<file path="src/rtl/ddr_cmd_exec_if.sv">
// Bundle of the cmd_fifo pop port, DDR controller channels and user read return.
// master = executor side, slave = FIFO/controller/user side.
interface ddr_cmd_exec_if #(
    parameter int unsigned TYPE_WIDTH = 2,
    parameter int unsigned ADDR_WIDTH = 27,
    parameter int unsigned BRST_WIDTH = 6,
    parameter int unsigned DATA_WIDTH = 128,
    parameter int unsigned MASK_WIDTH = 16
);
    logic                  fifo_pop_valid;
    logic                  fifo_pop_ready;
    logic [TYPE_WIDTH-1:0] fifo_type;
    logic [ADDR_WIDTH-1:0] fifo_addr;
    logic [BRST_WIDTH-1:0] fifo_burst_cnt;
    logic [DATA_WIDTH-1:0] fifo_wt_data;
    logic [MASK_WIDTH-1:0] fifo_wt_mask;

    logic                  ddr_cmd_valid;
    logic                  ddr_cmd_ready;
    logic                  ddr_cmd_wr;
    logic [ADDR_WIDTH-1:0] ddr_cmd_addr;
    logic [BRST_WIDTH-1:0] ddr_cmd_len;

    logic                  ddr_wdata_valid;
    logic                  ddr_wdata_ready;
    logic [DATA_WIDTH-1:0] ddr_wdata;
    logic [MASK_WIDTH-1:0] ddr_wmask;
    logic                  ddr_wlast;

    logic                  ddr_rdata_valid;
    logic [DATA_WIDTH-1:0] ddr_rdata;

    logic                  rd_valid;
    logic [DATA_WIDTH-1:0] rd_data;
    logic                  rd_last;

    logic                  busy;
    logic [1:0]            err;

    modport master (
        output fifo_pop_valid,
        input  fifo_pop_ready, fifo_type, fifo_addr, fifo_burst_cnt, fifo_wt_data, fifo_wt_mask,
        output ddr_cmd_valid, ddr_cmd_wr, ddr_cmd_addr, ddr_cmd_len,
        input  ddr_cmd_ready,
        output ddr_wdata_valid, ddr_wdata, ddr_wmask, ddr_wlast,
        input  ddr_wdata_ready,
        input  ddr_rdata_valid, ddr_rdata,
        output rd_valid, rd_data, rd_last,
        output busy, err
    );

    modport slave (
        input  fifo_pop_valid,
        output fifo_pop_ready, fifo_type, fifo_addr, fifo_burst_cnt, fifo_wt_data, fifo_wt_mask,
        input  ddr_cmd_valid, ddr_cmd_wr, ddr_cmd_addr, ddr_cmd_len,
        output ddr_cmd_ready,
        input  ddr_wdata_valid, ddr_wdata, ddr_wmask, ddr_wlast,
        output ddr_wdata_ready,
        output ddr_rdata_valid, ddr_rdata,
        input  rd_valid, rd_data, rd_last,
        input  busy, err
    );
endinterface

</file>
<file path="src/rtl/ddr_cmd_exec.sv">
// Pop-side executor: drains cmd_fifo entries into DDR command / write-data
// transactions and returns read bursts to the user side.
module ddr_cmd_exec #(
    parameter int unsigned TYPE_WIDTH = 2,
    parameter int unsigned ADDR_WIDTH = 27,
    parameter int unsigned BRST_WIDTH = 6,
    parameter int unsigned DATA_WIDTH = 128,
    parameter int unsigned MASK_WIDTH = 16
) (
    input  logic             clk,
    input  logic             rst,
    ddr_cmd_exec_if.master   bus
);
    localparam int unsigned BEAT_WIDTH = BRST_WIDTH + 1;
    localparam logic [TYPE_WIDTH-1:0] FIFO_IDE_TYPE = TYPE_WIDTH'(0);
    localparam logic [TYPE_WIDTH-1:0] FIFO_WT_TYPE  = TYPE_WIDTH'(1);
    localparam logic [TYPE_WIDTH-1:0] FIFO_RD_TYPE  = TYPE_WIDTH'(2);

    typedef enum logic [1:0] {ST_IDLE, ST_WT, ST_RD_CMD, ST_RD_DATA} state_t;

    state_t                r_state,     w_state;
    logic                  r_cmd_valid, w_cmd_valid;
    logic                  r_cmd_wr,    w_cmd_wr;
    logic [ADDR_WIDTH-1:0] r_cmd_addr,  w_cmd_addr;
    logic [BRST_WIDTH-1:0] r_cmd_len,   w_cmd_len;
    logic                  r_wd_valid,  w_wd_valid;
    logic [DATA_WIDTH-1:0] r_wd_data,   w_wd_data;
    logic [MASK_WIDTH-1:0] r_wd_mask,   w_wd_mask;
    logic                  r_wd_last,   w_wd_last;
    logic [BEAT_WIDTH-1:0] r_beat,      w_beat;
    logic                  r_rd_valid,  w_rd_valid;
    logic [DATA_WIDTH-1:0] r_rd_data,   w_rd_data;
    logic                  r_rd_last,   w_rd_last;
    logic [1:0]            r_err,       w_err;
    logic                  w_pop_valid;
    logic                  w_cmd_hs;
    logic                  w_wd_hs;
    logic [BEAT_WIDTH-1:0] w_len_ext;

    assign w_cmd_hs  = r_cmd_valid && bus.ddr_cmd_ready;
    assign w_wd_hs   = r_wd_valid && bus.ddr_wdata_ready;
    assign w_len_ext = BEAT_WIDTH'(r_cmd_len);

    // Next-state and next-register logic
    always_comb begin
        w_state     = r_state;
        w_cmd_valid = r_cmd_valid;
        w_cmd_wr    = r_cmd_wr;
        w_cmd_addr  = r_cmd_addr;
        w_cmd_len   = r_cmd_len;
        w_wd_valid  = r_wd_valid;
        w_wd_data   = r_wd_data;
        w_wd_mask   = r_wd_mask;
        w_wd_last   = r_wd_last;
        w_beat      = r_beat;
        w_rd_valid  = 1'b0;
        w_rd_data   = r_rd_data;
        w_rd_last   = 1'b0;
        w_err       = r_err;
        w_pop_valid = 1'b0;

        if (w_cmd_hs) w_cmd_valid = 1'b0;
        if (w_wd_hs)  w_wd_valid  = 1'b0;
        if (bus.ddr_rdata_valid && (r_state != ST_RD_DATA)) w_err[1] = 1'b1;

        case (r_state)
            ST_IDLE: begin
                w_pop_valid = 1'b1;
                if (bus.fifo_pop_ready) begin
                    if (bus.fifo_type == FIFO_WT_TYPE) begin
                        w_cmd_valid = 1'b1;
                        w_cmd_wr    = 1'b1;
                        w_cmd_addr  = bus.fifo_addr;
                        w_cmd_len   = bus.fifo_burst_cnt;
                        w_wd_valid  = 1'b1;
                        w_wd_data   = bus.fifo_wt_data;
                        w_wd_mask   = bus.fifo_wt_mask;
                        w_wd_last   = (bus.fifo_burst_cnt == '0);
                        w_beat      = BEAT_WIDTH'(1);
                        w_state     = ST_WT;
                    end else if (bus.fifo_type == FIFO_RD_TYPE) begin
                        w_cmd_valid = 1'b1;
                        w_cmd_wr    = 1'b0;
                        w_cmd_addr  = bus.fifo_addr;
                        w_cmd_len   = bus.fifo_burst_cnt;
                        w_state     = ST_RD_CMD;
                    end
                    // FIFO_IDE_TYPE and unknown types are discarded
                end
            end
            ST_WT: begin
                // Refill the single wdata slot only when it is empty or draining now
                w_pop_valid = (r_beat <= w_len_ext) && (!r_wd_valid || bus.ddr_wdata_ready);
                if (w_pop_valid && bus.fifo_pop_ready) begin
                    w_wd_valid = 1'b1;
                    w_wd_data  = bus.fifo_wt_data;
                    w_wd_mask  = bus.fifo_wt_mask;
                    w_wd_last  = (r_beat == w_len_ext);
                    w_beat     = r_beat + BEAT_WIDTH'(1);
                    if (bus.fifo_type != FIFO_WT_TYPE) w_err[0] = 1'b1;
                end
                if ((r_beat > w_len_ext) && (!r_wd_valid || bus.ddr_wdata_ready) &&
                    (!r_cmd_valid || bus.ddr_cmd_ready)) begin
                    w_state = ST_IDLE;
                end
            end
            ST_RD_CMD: begin
                if (w_cmd_hs) begin
                    w_beat  = '0;
                    w_state = ST_RD_DATA;
                end
            end
            ST_RD_DATA: begin
                if (bus.ddr_rdata_valid) begin
                    w_rd_valid = 1'b1;
                    w_rd_data  = bus.ddr_rdata;
                    w_rd_last  = (r_beat == w_len_ext);
                    w_beat     = r_beat + BEAT_WIDTH'(1);
                    if (r_beat == w_len_ext) w_state = ST_IDLE;
                end
            end
            default: w_state = ST_IDLE;
        endcase
    end

    always_ff @(posedge clk or posedge rst) begin
        if (rst) begin
            r_state     <= ST_IDLE;
            r_cmd_valid <= 1'b0;
            r_cmd_wr    <= 1'b0;
            r_cmd_addr  <= '0;
            r_cmd_len   <= '0;
            r_wd_valid  <= 1'b0;
            r_wd_data   <= '0;
            r_wd_mask   <= '0;
            r_wd_last   <= 1'b0;
            r_beat      <= '0;
            r_rd_valid  <= 1'b0;
            r_rd_data   <= '0;
            r_rd_last   <= 1'b0;
            r_err       <= '0;
        end else begin
            r_state     <= w_state;
            r_cmd_valid <= w_cmd_valid;
            r_cmd_wr    <= w_cmd_wr;
            r_cmd_addr  <= w_cmd_addr;
            r_cmd_len   <= w_cmd_len;
            r_wd_valid  <= w_wd_valid;
            r_wd_data   <= w_wd_data;
            r_wd_mask   <= w_wd_mask;
            r_wd_last   <= w_wd_last;
            r_beat      <= w_beat;
            r_rd_valid  <= w_rd_valid;
            r_rd_data   <= w_rd_data;
            r_rd_last   <= w_rd_last;
            r_err       <= w_err;
        end
    end

    // Pop request is combinational on the handshake inputs; held low in reset
    assign bus.fifo_pop_valid  = w_pop_valid && !rst;
    assign bus.ddr_cmd_valid   = r_cmd_valid;
    assign bus.ddr_cmd_wr      = r_cmd_wr;
    assign bus.ddr_cmd_addr    = r_cmd_addr;
    assign bus.ddr_cmd_len     = r_cmd_len;
    assign bus.ddr_wdata_valid = r_wd_valid;
    assign bus.ddr_wdata       = r_wd_data;
    assign bus.ddr_wmask       = r_wd_mask;
    assign bus.ddr_wlast       = r_wd_last;
    assign bus.rd_valid        = r_rd_valid;
    assign bus.rd_data         = r_rd_data;
    assign bus.rd_last         = r_rd_last;
    assign bus.busy            = (r_state != ST_IDLE);
    assign bus.err             = r_err;
endmodule

</file>
<file path="src/flat_wrapper.sv">
// flat-port wrapper written by rule: the top's interface ports become plain ports
module ddr_cmd_exec_flat 
#(
    parameter int unsigned TYPE_WIDTH = 2,
    parameter int unsigned ADDR_WIDTH = 27,
    parameter int unsigned BRST_WIDTH = 6,
    parameter int unsigned DATA_WIDTH = 128,
    parameter int unsigned MASK_WIDTH = 16
)
  (clk, rst, bus_fifo_pop_valid, bus_fifo_pop_ready, bus_fifo_type, bus_fifo_addr, bus_fifo_burst_cnt, bus_fifo_wt_data, bus_fifo_wt_mask, bus_ddr_cmd_valid, bus_ddr_cmd_wr, bus_ddr_cmd_addr, bus_ddr_cmd_len, bus_ddr_cmd_ready, bus_ddr_wdata_valid, bus_ddr_wdata, bus_ddr_wmask, bus_ddr_wlast, bus_ddr_wdata_ready, bus_ddr_rdata_valid, bus_ddr_rdata, bus_rd_valid, bus_rd_data, bus_rd_last, bus_busy, bus_err);
  ddr_cmd_exec_if #(.TYPE_WIDTH(TYPE_WIDTH), .ADDR_WIDTH(ADDR_WIDTH), .BRST_WIDTH(BRST_WIDTH), .DATA_WIDTH(DATA_WIDTH), .MASK_WIDTH(MASK_WIDTH)) bus_i ();
  input  logic clk;
  input  logic rst;
  output wire logic [$bits(bus_i.fifo_pop_valid)-1:0] bus_fifo_pop_valid;
  input wire logic [$bits(bus_i.fifo_pop_ready)-1:0] bus_fifo_pop_ready;
  input wire logic [$bits(bus_i.fifo_type)-1:0] bus_fifo_type;
  input wire logic [$bits(bus_i.fifo_addr)-1:0] bus_fifo_addr;
  input wire logic [$bits(bus_i.fifo_burst_cnt)-1:0] bus_fifo_burst_cnt;
  input wire logic [$bits(bus_i.fifo_wt_data)-1:0] bus_fifo_wt_data;
  input wire logic [$bits(bus_i.fifo_wt_mask)-1:0] bus_fifo_wt_mask;
  output wire logic [$bits(bus_i.ddr_cmd_valid)-1:0] bus_ddr_cmd_valid;
  output wire logic [$bits(bus_i.ddr_cmd_wr)-1:0] bus_ddr_cmd_wr;
  output wire logic [$bits(bus_i.ddr_cmd_addr)-1:0] bus_ddr_cmd_addr;
  output wire logic [$bits(bus_i.ddr_cmd_len)-1:0] bus_ddr_cmd_len;
  input wire logic [$bits(bus_i.ddr_cmd_ready)-1:0] bus_ddr_cmd_ready;
  output wire logic [$bits(bus_i.ddr_wdata_valid)-1:0] bus_ddr_wdata_valid;
  output wire logic [$bits(bus_i.ddr_wdata)-1:0] bus_ddr_wdata;
  output wire logic [$bits(bus_i.ddr_wmask)-1:0] bus_ddr_wmask;
  output wire logic [$bits(bus_i.ddr_wlast)-1:0] bus_ddr_wlast;
  input wire logic [$bits(bus_i.ddr_wdata_ready)-1:0] bus_ddr_wdata_ready;
  input wire logic [$bits(bus_i.ddr_rdata_valid)-1:0] bus_ddr_rdata_valid;
  input wire logic [$bits(bus_i.ddr_rdata)-1:0] bus_ddr_rdata;
  output wire logic [$bits(bus_i.rd_valid)-1:0] bus_rd_valid;
  output wire logic [$bits(bus_i.rd_data)-1:0] bus_rd_data;
  output wire logic [$bits(bus_i.rd_last)-1:0] bus_rd_last;
  output wire logic [$bits(bus_i.busy)-1:0] bus_busy;
  output wire logic [$bits(bus_i.err)-1:0] bus_err;
  assign bus_fifo_pop_valid = bus_i.fifo_pop_valid;
  assign bus_i.fifo_pop_ready = bus_fifo_pop_ready;
  assign bus_i.fifo_type = bus_fifo_type;
  assign bus_i.fifo_addr = bus_fifo_addr;
  assign bus_i.fifo_burst_cnt = bus_fifo_burst_cnt;
  assign bus_i.fifo_wt_data = bus_fifo_wt_data;
  assign bus_i.fifo_wt_mask = bus_fifo_wt_mask;
  assign bus_ddr_cmd_valid = bus_i.ddr_cmd_valid;
  assign bus_ddr_cmd_wr = bus_i.ddr_cmd_wr;
  assign bus_ddr_cmd_addr = bus_i.ddr_cmd_addr;
  assign bus_ddr_cmd_len = bus_i.ddr_cmd_len;
  assign bus_i.ddr_cmd_ready = bus_ddr_cmd_ready;
  assign bus_ddr_wdata_valid = bus_i.ddr_wdata_valid;
  assign bus_ddr_wdata = bus_i.ddr_wdata;
  assign bus_ddr_wmask = bus_i.ddr_wmask;
  assign bus_ddr_wlast = bus_i.ddr_wlast;
  assign bus_i.ddr_wdata_ready = bus_ddr_wdata_ready;
  assign bus_i.ddr_rdata_valid = bus_ddr_rdata_valid;
  assign bus_i.ddr_rdata = bus_ddr_rdata;
  assign bus_rd_valid = bus_i.rd_valid;
  assign bus_rd_data = bus_i.rd_data;
  assign bus_rd_last = bus_i.rd_last;
  assign bus_busy = bus_i.busy;
  assign bus_err = bus_i.err;
  ddr_cmd_exec #(.TYPE_WIDTH(TYPE_WIDTH), .ADDR_WIDTH(ADDR_WIDTH), .BRST_WIDTH(BRST_WIDTH), .DATA_WIDTH(DATA_WIDTH), .MASK_WIDTH(MASK_WIDTH)) u_core (.clk(clk), .rst(rst), .bus(bus_i));
endmodule
</file>
<file path="config.mk">
export PLATFORM = asap7
export DESIGN_NAME = ddr_cmd_exec_flat
export DESIGN_NICKNAME = d
export VERILOG_FILES = /design/src/rtl/ddr_cmd_exec_if.sv /design/src/rtl/ddr_cmd_exec.sv /design/src/flat_wrapper.sv
export SDC_FILE = /design/constraint.sdc
export NUM_CORES = 1
export LEC_CHECK = 0
export BUFFER_PORTS_ARGS = -buffer_cell BUFx2_ASAP7_75t_R
export CAP_MARGIN = 15
export CORE_UTILIZATION = 51
export CORNER = TC
export CTS_CLUSTER_DIAMETER = 40
export CTS_CLUSTER_SIZE = 16
export DETAILED_ROUTE_END_ITERATION = 6
export PLACE_DENSITY = 0.85
export SLEW_MARGIN = 40
export SYNTH_ARGS = -nofsm -noshare
export SYNTH_HDL_FRONTEND = slang
export SYNTH_SLANG_ARGS = --single-unit
</file>
<file path="constraint.sdc">
# times in ps, capacitances in fF
create_clock -name clk -period 1240 [get_ports clk]
set_input_delay 124 -clock clk [delete_from_list [all_inputs] [get_ports clk]]
set_output_delay 124 -clock clk [all_outputs]
set_load 10 [all_outputs]
</file>
# Yosys cells after proc, flatten, opt, wreduce, memory -nomap -nowiden
# Index checks and enable logic that the tools add are counted.
[totals]
romBits = 0
latchBits = 0
out_inout_bits = 315
in_bits = 313
mem_count = 0
ramBits = 0
ff_bits = 322
[classes]
mul = 0
n_eq_ne = 16
n_reduce_logical = 24
n_div = 0
muxes = 47
n_shift = 0
addsub = 1
magnitude_cmp = 2
bitwise = 0
[ops]
columns = ["cell", "count"]
rows = [
  ["128-bit two-way mux", 3],
  ["128-bit one-hot mux with 2 select lines", 1],
  ["27-bit two-way mux", 2],
  ["16-bit two-way mux", 3],
  ["7-bit two-way mux", 5],
  ["16-bit one-hot mux with 2 select lines", 1],
  ["7-bit one-hot mux with 4 select lines", 1],
  ["1-bit two-way mux", 18],
  ["2-bit two-way mux", 7],
  ["6-bit two-way mux", 2],
  ["2-bit by 1-bit != test with 1-bit output (second input constant)", 6],
  ["1-bit logical AND", 8],
  ["2-bit one-hot mux with 4 select lines", 1],
  ["7-bit by 1-bit adder with 7-bit output (second input constant)", 1],
  ["7-bit by 6-bit == test with 1-bit output", 1],
  ["7-bit by 6-bit > comparator with 1-bit output", 1],
  ["7-bit by 6-bit <= comparator with 1-bit output", 1],
  ["2-bit == test (second input constant)", 3],
  ["6-bit zero test", 1],
  ["2-bit != test (second input constant)", 3],
  ["1-bit one-hot mux with 2 select lines", 3],
  ["3-bit AND reduction", 2],
  ["6-bit AND reduction", 1],
  ["2-bit nonzero test", 3],
  ["other kinds (8)", 12],
]

# Logic depth before layout (Yosys ltp)
# Gate-level depths: netlist of run 1.
[depth]
word_depth = 6
mapped_depth = 11
depth_no_buf = 7

# Worst setup path before layout of run 1
# Ideal clock, no wire load.
[synth_path]
kind = "reg-to-output"
from = "reg u_core.r_cmd_len[4], in the netlist u_core.bus.ddr_cmd_len[4]"
to = "out bus_fifo_pop_valid"
stages_incl_launch_ff = 7
t_arrival_ps = 304.5
required_time_ps = 1116.0
slack_ps = 811.5
cell_sequence = "DFFASRHQNx1 > INVx1 > AO22x1 > OA21x2 > OA31x2 > NAND2x1 > AOI211x1"
[synth_between]
elab_chain_len = 4
[synth_lines]
columns = ["item", "line", "rtl"]
rows = [
  ["start, declared", "ddr_cmd_exec.sv:25", "logic [BRST_WIDTH-1:0] r_cmd_len, w_cmd_len;"],
  ["start signal, assigned", "ddr_cmd_exec.sv:147", "r_cmd_len <= w_cmd_len;"],
  ["7-bit by 6-bit <= comparator with 1-bit output", "ddr_cmd_exec.sv:93", "w_pop_valid = (r_beat <= w_len_ext) && (!r_wd_valid || bus.ddr_wdata_ready);"],
  ["1-bit logical AND", "ddr_cmd_exec.sv:93", ""],
  ["1-bit one-hot mux with 2 select lines", "ddr_cmd_exec.sv:66", "case (r_state)"],
  ["1-bit logical AND", "ddr_cmd_exec.sv:161", "assign bus.fifo_pop_valid = w_pop_valid && !rst;"],
  ["end, declared", "flat_wrapper.sv:14", "output wire logic [$bits(bus_i.fifo_pop_valid)-1:0] bus_fifo_pop_valid;"],
]
# No other way between the ends.

# Worst setup path after layout of run 1
[layout_path]
from = "reg u_core.r_state[0]"
to = "reg u_core.r_wd_data[58], in the netlist u_core.bus.ddr_wdata[58]"
[layout_between]
elab_chain_len = 3
elab_cells_between_ends = 8
[layout_lines]
columns = ["item", "line", "rtl"]
rows = [
  ["start, declared", "ddr_cmd_exec.sv:21", "state_t r_state, w_state;"],
  ["start signal, assigned", "ddr_cmd_exec.sv:143", "r_state <= w_state;"],
  ["2-bit by 1-bit == test with 1-bit output / 2-bit zero test (equally long branches)", "ddr_cmd_exec.sv:66", ""],
  ["2-bit by 1-bit != test with 1-bit output (no source line), or another cell as far along", "-", ""],
  ["4-bit AND reduction (no source line)", "-", ""],
  ["end signal, assigned", "ddr_cmd_exec.sv:149", "r_wd_data <= w_wd_data;"],
  ["end, declared", "ddr_cmd_exec.sv:27", "logic [DATA_WIDTH-1:0] r_wd_data, w_wd_data;"],
]
# Several ways; a longest one is shown, not always the timed one.
# A chain may end at the register's enable or synchronous reset.

==> results.json, run 1 <==
{
  "drive_gt1_frac": 0.431,
  "clock-skew-final_ps": 7.41,
  "synth-main-ff-cell": "DFFASRHQNx1",
  "drt_iter0_drc": 554,
  "slew_headroom": 0.463,
  "dieArea_um2": 510,
  "grt_pass1_wl_um": 8870,
  "path_clk_slew_ps": 20,
  "postCtsSetupBuffers": 0,
  "std_cell_rows": 75,
  "worstHoldPathType": "in -> reg",
  "startpoint_type": "flip-flop",
  "synth_area_um2": 216,
  "overflow": 0,
  "numCtsBuffers": 24,
  "synth_cell_type_count": 33,
  "ir_drop_v": 0.00118,
  "cts_sinks": 322,
  "period_share": 0.482,
  "yosys_warnings": 1,
  "antenna_cells": 0,
  "synth.avg_cell_area_um2": 0.148,
  "ys_seq_area_frac": 0.565,
  "fmax_mhz": 1670,
  "cts_tree": "done",
  "cp_cell_sequence": "INVx1, AND2x2, AO32x2, BUFx6f, NAND2x2, BUFx6f, BUFx24, BUFx24, OA21x2",
  "finalMaxSlewViolations": 0,
  "drcViolationCount": 0,
  "drtPass1Iterations": 4,
  "powerDensity_nw_per_um2": 1980,
  "holdBufCountCts": 0,
  "wl_um": 5940,
  "critPathKind": "reg -> reg",
  "final_cell_mix": "625 x BUFx2, 324 x INVx1, 322 x DFFASRHQNx1, 322 x TIEHIx1, 311 x OA21x2",
  "path_buf_inv": 5,
  "die_w_um": 22.6,
  "post_cts_resized": 0,
  "mostFrequentLayoutCell": "BUFx2",
  "cp.arrival_ps": 677,
  "rrSetupSlack_ps": 642,
  "critical_path.slowest_cell": "DFFASRHQNx1",
  "power_w": 0.000559,
  "globalplace.congestion": 0.596,
  "wl_per_cell_um": 2.36,
  "clk_latency_ps": 100,
  "core_um2": 416,
  "required_ps": 1320,
  "rsz0062_at_grt": "false",
  "fin_crit_ps": 598,
  "cts_buffer_depth": 3,
  "async_reset_ff_frac": 1.00,
  "worstMarginPinSlew_ps": 172,
  "crit_path_max_fanout": 59,
  "synthCells": 1464,
  "setup_viol": 0,
  "cp_slowest_stage_delay_ps": 113,
  "grt_max_degree": 132,
  "tns_ps": 0,
  "syn_to_final_growth_pct": 30.6,
  "ios": 628,
  "max-cap-violations": 0,
  "hold_violations": 0,
  "die_y_um": 22.6,
  "viasPerCell": 6.91,
  "cp_top_family": "buffers and inverters",
  "ys_ff_latch": 322,
  "initial_core_util": 0.520,
  "leakage_nw": 231,
  "worstSetupEndpointType": "flip-flop",
  "clockRootBuffer": "BUFx4",
  "cts_max_level": 1,
  "ant_nets": 0,
  "fill_cells": 1916,
  "grtUsageTotal": 0.135,
  "final_net_count": 2674,
  "port_buffers": 627,
  "status": "complete, no violations",
  "hpwl_um": 4510,
  "via_count": 17300,
  "grt_pass1_vias": 16000
}
## per-layer routing
layer / global-route usage / wire [um] / up-vias
M7: 0 / 0 / -
M6: 0 / 1 / 2
M5: 0.0564 / 435 / 6
M4: 0.0850 / 1220 / 366
M3: 0.250 / 2590 / 1742
M2: 0.285 / 1680 / 9089
M1: - / - / 6134
## registers in the layout (all words and copies together), names as in the netlist
signal / flops
u_core.bus.ddr_wdata_valid: 1
u_core.bus.ddr_cmd_len: 6
u_core.bus.ddr_cmd_valid: 1
u_core.bus.err: 2
u_core.bus.ddr_wlast: 1
u_core.bus.rd_valid: 1
u_core.bus.ddr_wdata: 128
u_core.bus.rd_data: 128
u_core.bus.ddr_cmd_wr: 1
u_core.bus.rd_last: 1
u_core.r_state: 2
u_core.bus.ddr_cmd_addr: 27
u_core.bus.ddr_wmask: 16
u_core.r_beat: 7
## synth_stat cells (2+ instances only)
master       instances  area, um2
NOR2x1              10      0.875
BUFx12f             15       3.94
AO22x1               3      0.394
BUFx6f               2      0.292
XNOR2x1              2      0.350
INVx1              325       14.2
AO221x1              2      0.292
INVx2                2      0.117
OAI21x1              6      0.700
AO31x2               2      0.467
AOI21x1              3      0.350
BUFx3                4      0.350
BUFx2               89       6.49
AOI211x1             7       1.22
OR3x1                7      0.612
AO32x1               2      0.233
DFFASRHQNx1        322        122
OR4x1                3      0.306
AND2x2               8      0.700
OA21x2             311       31.7
AO21x1             310       27.1
NAND2x1              9      0.787
AND3x1               5      0.437
AND5x1               6      0.700
## logic make-up after synthesis
group | count (synthesis) | share of synthesized area
AO/OA/AOI/OAI | 650 | 0.293
XOR/XNOR | 3 | 0.00236
buffers and inverters | 437 | 0.118
flip-flops | 322 | 0.565
other | 1 | 0.000203
AND/OR/NAND/NOR | 51 | 0.0220
## stage by stage
stage / instance area, um2 / setup slack (ps) / std cells / util / hold WS [ps]
finish: 282 / 642 / 2511 / 0.679 / 36.3
global route: 282 / 646 / 2511 / 0.679 / 26.3
CTS: 278 / 682 / 2499 / 0.668 / 32.8
detailed placement: 273 / 688 / 2473 / 0.658 / 56.5
global placement: 270 / 595 / 2461 / 0.650 / 55.4
floorplan: 230 / 223 / 1785 / - / 53.6
## report_power, final
part / switching [W] / internal (W) / total [W]
combinational: 0.000105 / 0.0000579 / 0.000163
sequential: 0.00000887 / 0.000227 / 0.000236
clock: 0.0000938 / 0.0000655 / 0.000159
## final cells by class
class	instances	area (um2)	share of cell area
timing repair buffer	660	54.3	0.193
multi-input combinational	704	68.5	0.243
clock inverter	1	0.190	0.000672
tap	150	4.37	0.0155
inverter	327	14.4	0.0510
sequential	322	122	0.433
clock buffer	25	4.16	0.0147
tie	322	14.1	0.0499
## final timing paths
check	endpoint	depth (start not counted)	from
max reg2reg	u_core.bus.ddr_wdata[58]	9	u_core.r_state[0]
min in group asynchronous	u_core.bus.ddr_cmd_addr[9]	2	rst
max in group asynchronous	u_core.bus.ddr_wdata[62]	5	rst
min reg2reg	u_core.bus.err[1]	1	u_core.bus.err[1]
min	u_core.bus.ddr_cmd_valid	2	bus_ddr_cmd_ready
max	u_core.bus.ddr_wdata[58]	9	u_core.r_state[0]
## worst reg2reg max path, stage delays in order (launching register included)
cell,delay [ps]
DFFASRHQNx1,113
INVx1,77
AND2x2,44
AO32x2,56
BUFx6f,34
NAND2x2,66
BUFx6f,38
BUFx24,26
BUFx24,51
OA21x2,73
Note: power is estimated with default switching activity, not from simulation.
==> inputs of run 2 (changes only) <==
--- a/config.mk
+++ b/config.mk
@@ -7,12 +7,12 @@
 export LEC_CHECK = 0
 export BUFFER_PORTS_ARGS = -buffer_cell BUFx2_ASAP7_75t_R
 export CAP_MARGIN = 15
-export CORE_UTILIZATION = 51
+export CORE_UTILIZATION = 46
 export CORNER = TC
 export CTS_CLUSTER_DIAMETER = 40
 export CTS_CLUSTER_SIZE = 16
 export DETAILED_ROUTE_END_ITERATION = 6
-export PLACE_DENSITY = 0.85
+export PLACE_DENSITY = 0.81
 export SLEW_MARGIN = 40
 export SYNTH_ARGS = -nofsm -noshare
 export SYNTH_HDL_FRONTEND = slang
==> constraint.sdc (replaced) <==
# times in ps, capacitances in fF
create_clock -name clk -period 500 [get_ports clk]
set_input_delay 50 -clock clk [delete_from_list [all_inputs] [get_ports clk]]
set_output_delay 50 -clock clk [all_outputs]
set_load 10 [all_outputs]
==> results.json, run 2 (synthesis results as in run 1) <==
{
  "status": "complete, no violations",
  "wl_per_cell_um": 2.52,
  "p_switching_w": 0.000597,
  "hold_violations": 0,
  "final_cell_mix": "1,239 x BUFx2, 324 x INVx1, 322 x DFFASRHQNx1, 322 x TIEHIx1, 311 x OA21x2",
  "seq_area_um2": 122,
  "ant_nets": 0,
  "cp_top_family": "compound AO/OA/AOI/OAI gates",
  "postCtsSetupBuffers": 0,
  "critical_path.slowest_cell": "DFFASRHQNx1",
  "leakage_nw": 273,
  "std_cell_rows": 79,
  "worstSetupEndpointType": "flip-flop",
  "grt_pass1_wl_um": 10800,
  "syn_to_final_growth_pct": 52.0,
  "powerDensity_nw_per_um2": 5150,
  "initial_core_util": 0.469,
  "cp_cell_sequence": "XNOR2x1, AND3x1, AO221x1, OA31x2, AO32x2, BUFx10, BUFx24, AO21x1, OA21x2",
  "tns_ps": 0,
  "grt_pass1_vias": 19400,
  "cts_max_level": 1,
  "drive_gt1_frac": 0.547,
  "ios": 628,
  "period_share": 0.980,
  "max-cap-violations": 0,
  "cts_tree": "done",
  "pwr-share-comb": 0.295,
  "place_area_um2": 274,
  "mostFrequentLayoutCell": "BUFx2",
  "power_w": 0.00169,
  "critPathKind": "reg -> reg",
  "die_w_um": 23.7,
  "rsz0062_at_grt": "false",
  "fill_cells": 1537,
  "final_net_count": 3283,
  "fin_crit_ps": 490,
  "finalMaxSlewViolations": 0,
  "stdcell_area_um2": 328,
  "swShare": 0.353,
  "cp.arrival_ps": 559,
  "via_count": 21900,
  "die_y_um": 23.7,
  "wl_um": 7900,
  "crit_path_max_fanout": 83,
  "dieArea_um2": 560,
  "clk_latency_ps": 96,
  "p_clk_frac": 0.355,
  "internal-power_w": 0.00109,
  "fmax_mhz": 2040,
  "holdWs_ps": 6.09,
  "port_buffers": 627,
  "core_um2": 461,
  "numCtsBuffers": 24,
  "multi_input_area_um2": 68.5,
  "cts_buffer_depth": 3,
  "worstHoldPathType": "in -> reg",
  "drcViolationCount": 0,
  "path_clk_slew_ps": 15,
  "cp_slowest_stage_delay_ps": 84,
  "cts_sinks": 322,
  "clockRootBuffer": "BUFx8",
  "setup_viol": 0,
  "power_frac_seq": 0.350,
  "antenna_cells": 0,
  "drtPass1Iterations": 4,
  "drt_iter0_drc": 728,
  "hpwl_um": 4580,
  "ir_drop_v": 0.00433,
  "slew_headroom": 0.415,
  "required_ps": 569,
  "globalplace.congestion": 0.588,
  "viasPerCell": 6.99,
  "grt_max_degree": 145,
  "grtUsageTotal": 0.149,
  "overflow": 0,
  "clock-skew-final_ps": 11.7,
  "worstMarginPinSlew_ps": 187,
  "path_buf_inv": 2,
  "startpoint_type": "flip-flop"
}
-- run 2: cell types whose count changed in the layout (fill, tap and decap cells not counted), sizes merged --
cell,change
BUF,+609
-- run 2: repair_timing --
item	CTS	global route
endpoints found under the hold margin	347	56
resized for setup	0	0
hold buffers	504	110
-- run 2: cell type report --
| cell class | count | share of cell area |
|---|---|---|
| clock inverter | 1 | 0.000577 |
| multi-input combinational | 704 | 0.209 |
| tap | 158 | 0.0140 |
| timing repair buffer | 1269 | 0.295 |
| clock buffer | 25 | 0.0231 |
| sequential | 322 | 0.372 |
| inverter | 327 | 0.0440 |
| tie | 322 | 0.0429 |
-- run 2: worst reg2reg max path: cells and delay by family, from the launching register on --
family,cells,stage delay (ps)
AO/OA/AOI/OAI,5,209
buffers and inverters,2,111
flip-flops,1,84
XOR/XNOR,1,32
AND/OR/NAND/NOR,1,30
-- run 2: final timing paths --
kind,from,end,slack [ps],cells past startpoint
worst max register to register,u_core.r_beat[1],u_core.bus.ddr_wdata[92],10,9
worst min register to register,u_core.bus.err[1],u_core.bus.err[1],56,1
max in group asynchronous,rst,u_core.bus.ddr_wdata[109],273,7
worst max-delay path,u_core.r_beat[1],u_core.bus.ddr_wdata[92],10,9
worst min-delay path,bus_ddr_rdata_valid,u_core.bus.rd_data[79],6,3
min in group asynchronous,rst,u_core.bus.ddr_cmd_len[0],10,4
-- run 2: power by group through the flow --
stage / logic [W] / registers, W / clock network [W]
floorplan: 0.000298 / 0.000597 / 0
global placement: 0.000390 / 0.000600 / 0
detailed placement: 0.000396 / 0.000601 / 0
CTS: 0.000464 / 0.000590 / 0.000593
global route: 0.000512 / 0.000593 / 0.000618
finish: 0.000499 / 0.000592 / 0.000599
-- run 2: metal layers --
metal	global-route usage	vias to the layer above	share of wire	wire, um
M4	0.0797	495	0.19	1520
M1	-	7352	-	-
M2	0.297	11200	0.25	1950
M6	0	0	0	0
M3	0.310	2846	0.50	3920
M5	0.0492	6	0.063	501
M7	0	-	0	0
-- run 2: per-stage QoR --
step	util	setup WS [ps]	instances
after floorplan	-	11.4	1785
after global placement	0.590	84.6	2479
after detailed placement	0.594	77.0	2483
after CTS	0.690	56.2	3013
after global routing	0.713	29.9	3128
final	0.713	9.93	3128
